**config.mk**
```make
export PLATFORM = ihp-sg13g2
export DESIGN_NAME = fetch_sequencer
export DESIGN_NICKNAME = d
export VERILOG_FILES = /design/src/rtl/fetch_sequencer.sv
export SDC_FILE = /design/constraint.sdc
export NUM_CORES = 1
export LEC_CHECK = 0
export BUFFER_PORTS_ARGS = -buffer_cell sg13g2_buf_2
export CAP_MARGIN = 20
export CORE_ASPECT_RATIO = 1.1
export CORE_UTILIZATION = 40
export DETAILED_ROUTE_END_ITERATION = 16
export PLACE_DENSITY = 0.71
export SLEW_MARGIN = 20
export SYNTH_ARGS = -nofsm -noshare
export SYNTH_HDL_FRONTEND = slang
export SYNTH_SLANG_ARGS = --single-unit
```
**constraint.sdc**
```tcl
create_clock -name clk -period 3.35 [get_ports clk]
set_input_delay 0.67 -clock clk [delete_from_list [all_inputs] [get_ports clk]]
set_output_delay 0.67 -clock clk [all_outputs]
set_load 0.01 [all_outputs]
```
**src/rtl/fetch_sequencer.sv**
```systemverilog
// fetch_sequencer: instruction-fetch controller for a single-issue RISC-V core.
// Owns the PC, drives a no-outstanding-transaction request/ready handshake to
// instruction memory, and buffers one fetched instruction for decode.
// Handles decode back-pressure, branch/jump redirects and misaligned targets.
//
// Parameters:
//   RESET_PC        PC loaded on reset
//   PC_STEP         PC increment after each completed fetch
// Ports:
//   clk, reset      clock, asynchronous active-high reset
//   imem_req/addr   fetch request and address (addr always equals the PC)
//   imem_ready      memory response valid, imem_rdata the returned word
//   if_valid/pc/instr  buffered instruction toward decode
//   id_ready        decode accepts the buffered instruction
//   redirect_valid/target  taken branch/jump, flush and refetch
//   fault           sticky misaligned-redirect fault
// Optional build macro FETCH_PERF_CNT_EN adds fetch_count and stall_count.
module fetch_sequencer #(
  parameter logic [31:0] RESET_PC = 32'h0000_0000,
  parameter logic [31:0] PC_STEP  = 32'd4
) (
  input  logic        clk,
  input  logic        reset,
  output logic        imem_req,
  output logic [31:0] imem_addr,
  input  logic        imem_ready,
  input  logic [31:0] imem_rdata,
  output logic        if_valid,
  output logic [31:0] if_pc,
  output logic [31:0] if_instr,
  input  logic        id_ready,
  input  logic        redirect_valid,
  input  logic [31:0] redirect_target,
  output logic        fault
`ifdef FETCH_PERF_CNT_EN
  ,
  output logic [31:0] fetch_count,
  output logic [31:0] stall_count
`endif
);

  typedef enum logic [1:0] {StIdle, StFetch, StStall, StErr} state_e;

  state_e      state_q, state_d;
  logic [31:0] pc_q, pc_d;
  logic        valid_q, valid_d;
  logic [31:0] ipc_q, ipc_d;
  logic [31:0] instr_q, instr_d;
  logic        fault_q, fault_d;
  logic        fire;

  assign imem_req  = (state_q == StFetch) && (!valid_q || id_ready);
  assign imem_addr = pc_q;
  assign fire      = imem_req && imem_ready;
  assign if_valid  = valid_q;
  assign if_pc     = ipc_q;
  assign if_instr  = instr_q;
  assign fault     = fault_q;

  always_comb begin
    state_d = state_q;
    pc_d    = pc_q;
    valid_d = valid_q;
    ipc_d   = ipc_q;
    instr_d = instr_q;
    fault_d = fault_q;
    unique case (state_q)
      StIdle: state_d = StFetch;
      StFetch: begin
        if (fire) begin
          // Accept and refill in the same cycle: the buffer is simply replaced.
          valid_d = 1'b1;
          ipc_d   = pc_q;
          instr_d = imem_rdata;
          pc_d    = pc_q + PC_STEP;
        end else if (valid_q && id_ready) begin
          valid_d = 1'b0;
        end else if (valid_q && !id_ready) begin
          state_d = StStall;
        end
      end
      StStall: begin
        if (id_ready) begin
          valid_d = 1'b0;
          state_d = StFetch;
        end
      end
      StErr: ;
      default: state_d = StErr;
    endcase
    // Redirect overrides everything above, including a same-cycle response.
    if (redirect_valid && state_q != StErr) begin
      valid_d = 1'b0;
      if (redirect_target[1:0] != 2'b00) begin
        state_d = StErr;
        fault_d = 1'b1;
        pc_d    = pc_q;
      end else begin
        state_d = StFetch;
        pc_d    = redirect_target;
      end
    end
  end

  always_ff @(posedge clk or posedge reset) begin
    if (reset) begin
      state_q <= StIdle;
      pc_q    <= RESET_PC;
      valid_q <= 1'b0;
      ipc_q   <= 32'h0;
      instr_q <= 32'h0;
      fault_q <= 1'b0;
    end else begin
      state_q <= state_d;
      pc_q    <= pc_d;
      valid_q <= valid_d;
      ipc_q   <= ipc_d;
      instr_q <= instr_d;
      fault_q <= fault_d;
    end
  end

`ifdef FETCH_PERF_CNT_EN
  logic fetch_inc, stall_inc;
  logic [31:0] fetch_cnt_q, stall_cnt_q;

  assign fetch_inc   = fire && !redirect_valid;
  assign stall_inc   = (state_q == StStall) || (imem_req && !imem_ready);
  assign fetch_count = fetch_cnt_q;
  assign stall_count = stall_cnt_q;

  always_ff @(posedge clk or posedge reset) begin
    if (reset) begin
      fetch_cnt_q <= 32'h0;
      stall_cnt_q <= 32'h0;
    end else begin
      if (fetch_inc && fetch_cnt_q != 32'hFFFF_FFFF) fetch_cnt_q <= fetch_cnt_q + 32'd1;
      if (stall_inc && stall_cnt_q != 32'hFFFF_FFFF) stall_cnt_q <= stall_cnt_q + 32'd1;
    end
  end
`endif

endmodule
```
==> results.json, run 1 <==
{
  "io_pins": 168,
  "core-area_sq_um": 20200,
  "setup_viol": 0,
  "power.total_uw": 3150,
  "min_period_ps": 1880,
  "finalMaxSlewViolations": 0,
  "rows": 39,
  "synth_ff_type": "dfrbpq_1",
  "hold_viol_final": 0,
  "drc_errors": 0,
  "crit_fanout": 8,
  "violations": "fanout limit",
  "worstHoldPathCells": 1,
  "dieHeight_um": 187,
  "yosysSeqAreaShare": 0.586,
  "antenna_found_initial": 0,
  "htree_levels": 4,
  "hold_start": "fault",
  "drv_cap": 0,
  "grt_pass1_vias": 4121,
  "setup.worst_path.start": "imem_addr[10]",
  "power.leakage_uw": 0.667,
  "r2r-end": "imem_addr[20]",
  "synth_seq_cells": 100,
  "worst_pin_slew_ps": 521,
  "worstSetupEndpointType": "register",
  "fin_crit_sh": 0.561,
  "grt_setup_unrepaired": "no",
  "status": "complete, but fails checks",
  "max-vdd-ir-drop_mv": 3.45,
  "cts_hold_buf": 0,
  "layout.nets": 677,
  "syn_avg_cell_area_sq_um": 20.7,
  "crit_type": "register to register",
  "start_util": 0.413,
  "clock.fmax_mhz": 533,
  "yosysUniqueCellTypes": 35,
  "ctsResizeCount": 0,
  "holdWs_ps": 283,
  "tns_ps": 0,
  "vias": 3853,
  "ys_warn_count": 1,
  "port_buffers": 167,
  "grt-ovfl-total": 0,
  "grt_max_degree": 17,
  "vias_per_cell": 6.23,
  "post-cts-setup-buffers": 0,
  "drive_gt1_frac": 0.314,
  "insertedDiodeCount": 0,
  "max_stage_delay_ps": 470,
  "grt_pass1_wl_um": 29900,
  "tap_cells": 0,
  "syn2layout_area_growth_pct": 28.6,
  "cts_made_buffers": 17,
  "dr.pass1.iters": 4,
  "n_fill_cell": 1127,
  "skew_ps": 8.87,
  "slowest_stage": "nor4_2",
  "synth.cell_area_sq_um": 8360,
  "r2r_start": "imem_addr[10]",
  "routedWlPerCell_um": 31.6,
  "clk_latency_ps": 300,
  "setup.worst_path.start_class": "register",
  "arrival_ps": 2040,
  "clock-sinks": 100,
  "cp.buffers_inverters": 0,
  "synth_cells": 404,
  "drt_iter0_markers": 235,
  "ff2ff_path_depth": 5,
  "path_clk_slew_ps": 30,
  "rrSetupSlack_ps": 1470,
  "ant_nets": 0,
  "worstPathRequired_ps": 3520,
  "p_per_area_nw_per_um2": 293,
  "drv_fanout": 1,
  "dpl.hpwl_um": 15400,
  "place.gp.congestion": 0.566,
  "hold_class": "register to register",
  "worstPathCellList": "and4_2 -> nand4_1 -> nor4_2 -> a221oi_1 -> nor3_2",
  "slew-limit-headroom": 0.792,
  "clock-root-buffer": "buf_8",
  "critical-path-top-delay-family": "simple AND/OR/NAND/NOR gates",
  "grt_usage": 0.0825,
  "clockBufferDepth": 2,
  "dieArea_sq_um": 32300,
  "wl_um": 19500,
  "syn_nets": 473,
  "hold_end": "fault",
  "die_x_um": 173,
  "cts_tree": "built"
}
==> cells in the final DEF, fill, tap and decap left out, types with 3 or more instances in the layout <==
cell type / Yosys / layout
nor2_1: 27 / 27
o21ai_1: 26 / 26
buf_1: 14 / 42
buf_2: 3 / 167
and4_1: 5 / 5
nor4_1: 6 / 6
dfrbpq_1: 100 / 100
mux2_1: 60 / 60
buf_16: 0 / 16
a21o_1: 4 / 4
inv_1: 15 / 27
a21oi_1: 8 / 8
nor2b_1: 4 / 4
a22oi_1: 9 / 9
nand4_1: 11 / 11
nand2b_1: 10 / 10
nor3_1: 15 / 15
or3_1: 3 / 3
and2_1: 10 / 10
nand2_1: 21 / 21
a221oi_1: 16 / 16
nand3_1: 11 / 11
and3_1: 4 / 4
==> area by class of cell <==
type	instances	area, sq um	share of cell area
sequential	100	4900	0.455
multi-input combinational	265	3140	0.292
inverter	15	81.6	0.00759
clock inverter	12	65.3	0.00607
clock buffer	17	749	0.0697
timing repair buffer	209	1820	0.169
==> synthesized netlist by cell type, types with 3 or more instances <==
master | n | area, sq um
dfrbpq_1 | 100 | 4900
mux2_1 | 60 | 1090
nor2_1 | 27 | 196
o21ai_1 | 26 | 236
nand2_1 | 21 | 152
a221oi_1 | 16 | 232
inv_1 | 15 | 81.6
nor3_1 | 15 | 136
buf_1 | 14 | 102
nand3_1 | 11 | 99.8
nand4_1 | 11 | 120
and2_1 | 10 | 90.7
nand2b_1 | 10 | 90.7
a22oi_1 | 9 | 97.6
a21oi_1 | 8 | 72.6
buf_4 | 6 | 87.1
nor4_1 | 6 | 65.3
and4_1 | 5 | 72.6
a21o_1 | 4 | 50.8
and3_1 | 4 | 50.8
nor2b_1 | 4 | 36.3
buf_2 | 3 | 27.2
or3_1 | 3 | 38.1
==> power by group <==
group          switching (uW)  internal, uW
registers                58.2          1760
clock network             363           725
logic                     109           132
total                     530          2620
==> through the flow <==
stage | instances | area (sq um) | setup WS, ps | util
after floorplan | 404 | 8360 | 750 | -
after global placement | 589 | 9940 | 1270 | 0.491
after detailed placement | 589 | 9940 | 1180 | 0.491
after CTS | 618 | 10800 | 1510 | 0.531
after global routing | 618 | 10800 | 1390 | 0.531
final | 618 | 10800 | 1470 | 0.531
==> cell families (layout without fill, tap and decap cells) <==
| family | Yosys count | after routing | share of synthesized area |
|---|---|---|---|
| and+or+nand+nor | 139 | 139 | 0.157 |
| buffers and inverters | 39 | 253 | 0.0384 |
| xor gates and xnor gates | 1 | 1 | 0.00174 |
| AOI/OAI and AO/OA | 64 | 64 | 0.0842 |
| muxes | 61 | 61 | 0.133 |
| DFF | 100 | 100 | 0.586 |
==> worst max path at each step <==
stage                          to  slack, ps  cells after the start
global route         if_instr[25]       1390                      8
detailed placement   if_instr[25]       1180                      8
global placement     if_instr[28]       1270                      8
floorplan                   fault        750                      1
CTS                  if_instr[14]       1510                      8
finish              imem_addr[20]       1470                      5
==> metal layers <==
layer,up-vias,share of wire,GRT usage,wire length (um)
Metal2,1811,0.52,0.211,10200
Metal1,1964,-,-,-
Metal5,-,0,0,0
Metal4,0,0.029,0.000725,564
Metal3,78,0.45,0.129,8720
==> registers in the layout, indices dropped and copies added (netlist names) <==
signal     flops
fault          1
if_instr      32
if_pc         32
if_valid       1
imem_addr     32
state_q        2
==> worst register-to-register path: stages, from the launching register on <==
cell and delay (ps):
dfrbpq_1 260, and4_2 250, nand4_1 460, nor4_2 470, a221oi_1 210, nor3_2 110
No activity file was read; power rests on OpenSTA's default activity.
==> run 2: changes to the inputs <==
==> constraint.sdc (replaced) <==
create_clock -name clk -period 1.8 [get_ports clk]
set_input_delay 0.36 -clock clk [delete_from_list [all_inputs] [get_ports clk]]
set_output_delay 0.36 -clock clk [all_outputs]
set_load 0.01 [all_outputs]
==> run 2 against run 1 <==
Effect of this change:
- the run still ends with fanout limit unresolved
- critical path depth grew 1
- first-iteration DRC count up 2.6%
- cell count rose by 1.1%
- sequential cell count unchanged
- clock power up 85%
- power up 86%
- clock skew is 2.5 ps lower
- critical path type unchanged
- critical endpoint is now if_pc[31]
==> results.json, run 2 (synthesis gave the netlist of run 1 again) <==
{
  "power.leakage_uw": 0.662,
  "hold_viol_final": 0,
  "slew-limit-headroom": 0.877,
  "crit_fanout": 8,
  "wirelength_metal2_um": 10400,
  "htree_levels": 4,
  "wl_um": 19300,
  "crit_type": "register to register",
  "rows": 39,
  "cts_tree": "built",
  "io_pins": 168,
  "dieHeight_um": 187,
  "max-vdd-ir-drop_mv": 9.39,
  "holdWs_ps": 232,
  "dieArea_sq_um": 32300,
  "worst_pin_slew_ps": 309,
  "clock-sinks": 100,
  "die_x_um": 173,
  "path_clk_slew_ps": 30,
  "p_per_area_nw_per_um2": 541,
  "n_fill_cell": 1119,
  "post-cts-setup-buffers": 0,
  "worstPathRequired_ps": 1980,
  "hold_class": "input port to register",
  "vias_per_cell": 6.10,
  "drv_cap": 0,
  "worstSetupEndpointType": "register",
  "metal4_length_um": 404,
  "setup.worst_path.start_class": "register",
  "dr.pass1.iters": 4,
  "start_util": 0.413,
  "grt_pass1_wl_um": 29500,
  "final_cell_mix": "171 x buf_2, 100 x dfrbpq_1, 60 x mux2_1",
  "drv_fanout": 1,
  "fin_crit_sh": 0.845,
  "final_area_sq_um": 10800,
  "core-area_sq_um": 20200,
  "multiInputGateArea_sq_um": 3140,
  "port_buffers": 167,
  "ant_nets": 0,
  "grt_usage": 0.0811,
  "arrival_ps": 1700,
  "seqCellArea_sq_um": 4900,
  "layout.nets": 684,
  "placed_cell_area_sq_um": 10000,
  "setup.worst_path.start": "state_q[0]",
  "layout_commonest_cell": "buf_2",
  "hold_start": "redirect_target[11]",
  "tap_cells": 0,
  "place.gp.congestion": 0.548,
  "drt_iter0_markers": 241,
  "tns_ps": 0,
  "grt_pass1_vias": 4051,
  "clock.fmax_mhz": 657,
  "grt_setup_unrepaired": "no",
  "setup_viol": 0,
  "cts_made_buffers": 17,
  "clk_latency_ps": 300,
  "status": "complete, but fails checks",
  "antenna_found_initial": 0,
  "cts_hold_buf": 0,
  "grt_max_degree": 17,
  "clockBufferDepth": 2,
  "drive_gt1_frac": 0.318,
  "finalMaxSlewViolations": 0,
  "skew_ps": 6.36,
  "dpl.hpwl_um": 15600,
  "grt-ovfl-total": 0,
  "drc_errors": 0,
  "ctsResizeCount": 0,
  "route.metal3.wl_um": 8560,
  "clock-root-buffer": "buf_8",
  "vias": 3814,
  "violations": "fanout limit",
  "syn2layout_area_growth_pct": 29.4,
  "top_layer": "Metal4",
  "r2r_start": "state_q[0]",
  "min_period_ps": 1520,
  "insertedDiodeCount": 0,
  "routedWlPerCell_um": 30.9
}
## run 2: changes by cell type in the layout (fill, tap and decap cells not counted), sizes merged
cell and delta:
buf +7
## run 2: report_power, final
| group | switching (uW) | total (uW) | internal, uW |
|---|---|---|---|
| clock | 671 | 2020 | 1350 |
| combinational | 206 | 453 | 246 |
| sequential | 108 | 3380 | 3270 |
| total | 985 | 5860 | 4870 |
## run 2: layout make-up
| class | count | area share |
|---|---|---|
| repair buffers | 216 | 0.174 |
| multi-input cells | 265 | 0.290 |
| clock buffers | 17 | 0.0693 |
| inverters | 15 | 0.00772 |
| clock inverters | 12 | 0.00604 |
| flip-flops and latches | 100 | 0.453 |
## run 2: path summary, 6_finish.rpt
path / endpoint / slack [ps] / cells after the start
worst min register to register: if_pc[24] / 280 / 2
worst max-delay path: if_pc[31] / 280 / 6
worst min-delay path: imem_addr[11] / 230 / 3
max in group asynchronous: state_q[0] / 960 / 4
min in group asynchronous: if_pc[16] / 350 / 2
worst max register to register: if_pc[31] / 280 / 6
## run 2: per-stage QoR
step / std cells / util / setup WS (ps) / total power [uW]
2_1_floorplan: 404 / - / 358 / 3580
3_3_place_gp: 596 / 0.494 / 235 / 3860
3_5_place_dp: 596 / 0.494 / 194 / 3870
4_1_cts: 625 / 0.534 / 276 / 5900
5_1_grt: 625 / 0.534 / 157 / 6030
6_report: 625 / 0.534 / 278 / 5860
## run 2: layer usage
metal / up-vias / track usage
Metal5: - / 0
Metal4: 0 / 0.00116
Metal3: 73 / 0.127
Metal2: 1769 / 0.208
Metal1: 1972 / -
## run 2: critical path, cell delays in order, from the launching register on
cell,delay (ps)
dfrbpq_1,270
nor2b_2,170
nand3_1,230
buf_1,180
buf_1,170
buf_1,210
mux2_1,170
==> run 3: changes to the inputs <==
--- a/config.mk
+++ b/config.mk
@@ -5,12 +5,13 @@
 export SDC_FILE = /design/constraint.sdc
 export NUM_CORES = 1
 export LEC_CHECK = 0
+export ABC_AREA = 1
 export BUFFER_PORTS_ARGS = -buffer_cell sg13g2_buf_2
 export CAP_MARGIN = 20
 export CORE_ASPECT_RATIO = 1.1
 export CORE_UTILIZATION = 40
 export DETAILED_ROUTE_END_ITERATION = 16
-export PLACE_DENSITY = 0.71
+export PLACE_DENSITY = 0.74
 export SLEW_MARGIN = 20
 export SYNTH_ARGS = -nofsm -noshare
 export SYNTH_HDL_FRONTEND = slang
==> constraint.sdc (replaced) <==
create_clock -name clk -period 1.3 [get_ports clk]
set_input_delay 0.26 -clock clk [delete_from_list [all_inputs] [get_ports clk]]
set_output_delay 0.26 -clock clk [all_outputs]
set_load 0.01 [all_outputs]
==> run 3 against run 2 <==
Effect of this change:
- the run ends with fanout limit, setup timing unresolved
- utilization up 3.8 points
- clock power up 38%
- synthesized cell count up 8.9%
- area after synthesis down 2.8%
- maximum frequency down 29%
- count of clock-buffer cells in the layout unchanged
- design area up 5.6%
- largest cell class unchanged
==> results.json, run 3 <==
{
  "drc_errors": 0,
  "status": "complete, but fails checks",
  "crit_fanout": 6,
  "cts_tree": "built",
  "clock-sinks": 100,
  "hold_class": "input port to register",
  "synth.top_cell.area_share": 0.603,
  "rows": 39,
  "synth_ff_type": "dfrbpq_1",
  "yosys-top-cells-area": "dfrbpq_1 60%, mux2_1 7.8%, nand2_1 6.7%",
  "place.gp.congestion": 0.521,
  "drive_gt1_frac": 0.347,
  "syn_nets": 509,
  "yosysUniqueCellTypes": 22,
  "drt_iter0_markers": 248,
  "synth.cell_area_sq_um": 8130,
  "violations": "fanout limit, setup timing",
  "preCtsSetupSlack_ps": -901,
  "cp.depth": 18,
  "cp.buffers_inverters": 3,
  "layout.nets": 785,
  "syn_avg_cell_area_sq_um": 18.5,
  "r2r-end": "imem_addr[31]",
  "syn2layout_area_growth_pct": 40.6,
  "path_common_cell": "nor3_2",
  "yosysSeqAreaShare": 0.603,
  "grt_pass1_wl_um": 30100,
  "core-area_sq_um": 20000,
  "cts_hold_buf": 0,
  "p_per_area_nw_per_um2": 1190,
  "worstPathRequired_ps": 1480,
  "worstPathCellList": "nand3_1 -> nor3_2 -> nand4_1 -> nor3_2 -> nand4_1 -> nor3_2 -> nand4_1 -> buf_4 -> nor3_2 -> nand4_1 -> buf_2 -> nor3_2 -> buf_8 -> nand3_1 -> nand2_1 -> nand3_1 -> nand2_1 -> nand2_1",
  "wl_um": 20200,
  "fin_crit_sh": 1.66,
  "hold_viol_final": 0,
  "htree_levels": 4,
  "critical-path-top-delay-family": "simple AND/OR/NAND/NOR gates",
  "grt_pass1_vias": 4244,
  "ys_warn_count": 1,
  "die_x_um": 171,
  "synth_seq_cells": 100,
  "io_pins": 168,
  "synth_cells": 440,
  "layout_commonest_cell": "buf_2",
  "cell_internal_pwr_uw": 9930,
  "worst_pin_slew_ps": 239,
  "tap_cells": 0,
  "seqPwrFrac": 0.486,
  "grt_max_degree": 17,
  "p_sw_frac": 0.268,
  "worstSetupEndpointType": "register",
  "holdWs_ps": 148,
  "vias": 4114,
  "dieArea_sq_um": 31500,
  "crit_type": "register to register",
  "r2r_start": "imem_addr[4]",
  "arrival_ps": 2330,
  "slew-limit-headroom": 0.905,
  "dpl.hpwl_um": 16000,
  "routedWlPerCell_um": 27.8,
  "ant_nets": 0,
  "n_fill_cell": 1061,
  "vias_per_cell": 5.67,
  "grt_usage": 0.0850,
  "insertedDiodeCount": 0,
  "ff2ff_path_depth": 18,
  "max_stage_delay_ps": 190,
  "synth_area_leader_cell": "dfrbpq_1",
  "power_switching_uw": 3630,
  "grt_setup_unrepaired": "yes",
  "pwr-share-clk": 0.206,
  "combPwrFrac": 0.308,
  "synth_most_common_cell": "dfrbpq_1",
  "clock.fmax_mhz": 464,
  "cp-endpoint": "imem_addr[31]",
  "final.setup.worst_slack_ps": -854,
  "drv_cap": 0,
  "synthTopCellsByCount": "100 x dfrbpq_1, 75 x nand2_1, 55 x o21ai_1",
  "drv_fanout": 1,
  "clock-root-buffer": "buf_8",
  "start_util": 0.407,
  "rrSetupSlack_ps": -850,
  "max-vdd-ir-drop_mv": 12.9,
  "path_clk_slew_ps": 30,
  "clk_latency_ps": 290,
  "slowest_stage": "dfrbpq_2",
  "final_cell_mix": "190 x buf_2, 97 x dfrbpq_1, 73 x buf_1",
  "dieHeight_um": 185,
  "clockBufferDepth": 2,
  "min_period_ps": 2150,
  "setup.worst_path.start_class": "register",
  "port_buffers": 167,
  "setup_viol": 19,
  "setup.worst_path.start": "imem_addr[4]",
  "cts_made_buffers": 17,
  "dr.pass1.iters": 4,
  "antenna_found_initial": 0,
  "finalMaxSlewViolations": 0,
  "skew_ps": 3.04,
  "grt-ovfl-total": 0,
  "power.leakage_uw": 0.618
}
-- run 3: cell types whose count changed after synthesis, sizes merged, moves of 13 or more --
cell / delta
a221oi: -15
o21ai: +29
mux2: -26
a21oi: +13
inv: +33
nand2: +54
-- run 3: worst min-delay path by stage --
stage,start,endpoint,slack [ps],cells past startpoint
final,redirect_target[6],imem_addr[6],150,3
after global routing,imem_rdata[31],if_instr[31],130,2
after CTS,imem_rdata[31],if_instr[31],130,2
after detailed placement,fault,fault,280,1
after global placement,fault,fault,270,1
after floorplan,fault,fault,290,1
-- run 3: per-layer routing --
metal / GRT usage / wire length (um) / share of wire / up-vias
Metal1: - / - / - / 2126
Metal4: 0.00158 / 424 / 0.021 / 0
Metal3: 0.137 / 9210 / 0.46 / 90
Metal2: 0.209 / 10500 / 0.52 / 1898
Metal5: 0 / 0 / 0 / -
-- run 3: kinds of logic after synthesis --
group | Yosys count | synth area share
AO/OA/AOI/OAI | 111 | 0.135
XOR/XNOR | 9 | 0.0161
buffers and inverters | 69 | 0.0520
flip-flops | 100 | 0.603
multiplexers | 35 | 0.0781
AND/OR/NAND/NOR | 116 | 0.116
-- run 3: layout make-up --
type	count	area (sq um)	area share
clock buffers	17	749	0.0656
clock inverters	12	65.3	0.00572
inverters	48	269	0.0235
multi-input cells	271	2880	0.253
flip-flops and latches	100	4900	0.429
repair buffers	278	2550	0.223
-- run 3: per-stage QoR --
| stage | instances | total power, uW | instance area [sq um] | TNS [ps] | util |
|---|---|---|---|---|---|
| 5_1_grt | 726 | 14200 | 11400 | -13950 | 0.573 |
| 2_1_floorplan | 440 | 8590 | 8150 | -11480 | - |
| 6_report | 726 | 13600 | 11400 | -10420 | 0.573 |
| 4_1_cts | 721 | 13600 | 11300 | -9930 | 0.565 |
| 3_5_place_dp | 684 | 10700 | 10400 | -10200 | 0.520 |
| 3_3_place_gp | 684 | 10600 | 10400 | -9260 | 0.520 |
-- run 3: what timing repair did --
| action | in CTS | in global routing |
|---|---|---|
| setup buffers | 10 | 9 |
| resized for setup | 6 | 29 |
| pin swaps | 1 | 5 |
| gates cloned | 0 | 0 |
| setup endpoints to repair | 20 | 40 |
-- run 3: worst register-to-register path, stage delays in order (launching register included) --
cell,delay (ps)
dfrbpq_2,190
nand3_1,120
nor3_2,110
nand4_1,170
nor3_2,120
nand4_1,170
nor3_2,130
nand4_1,110
buf_4,110
nor3_2,90
nand4_1,100
buf_2,110
nor3_2,90
buf_8,110
nand3_1,90
nand2_1,60
nand3_1,80
nand2_1,50
nand2_1,40
-- run 3: power groups by stage --
| stage | combinational [uW] | clock (uW) | sequential, uW |
|---|---|---|---|
| finish | 4180 | 2790 | 6590 |
| detailed placement | 4120 | 0 | 6620 |
| CTS | 4160 | 2830 | 6590 |
| global placement | 4040 | 0 | 6560 |
| global route | 4590 | 2940 | 6700 |
| floorplan | 1750 | 0 | 6840 |
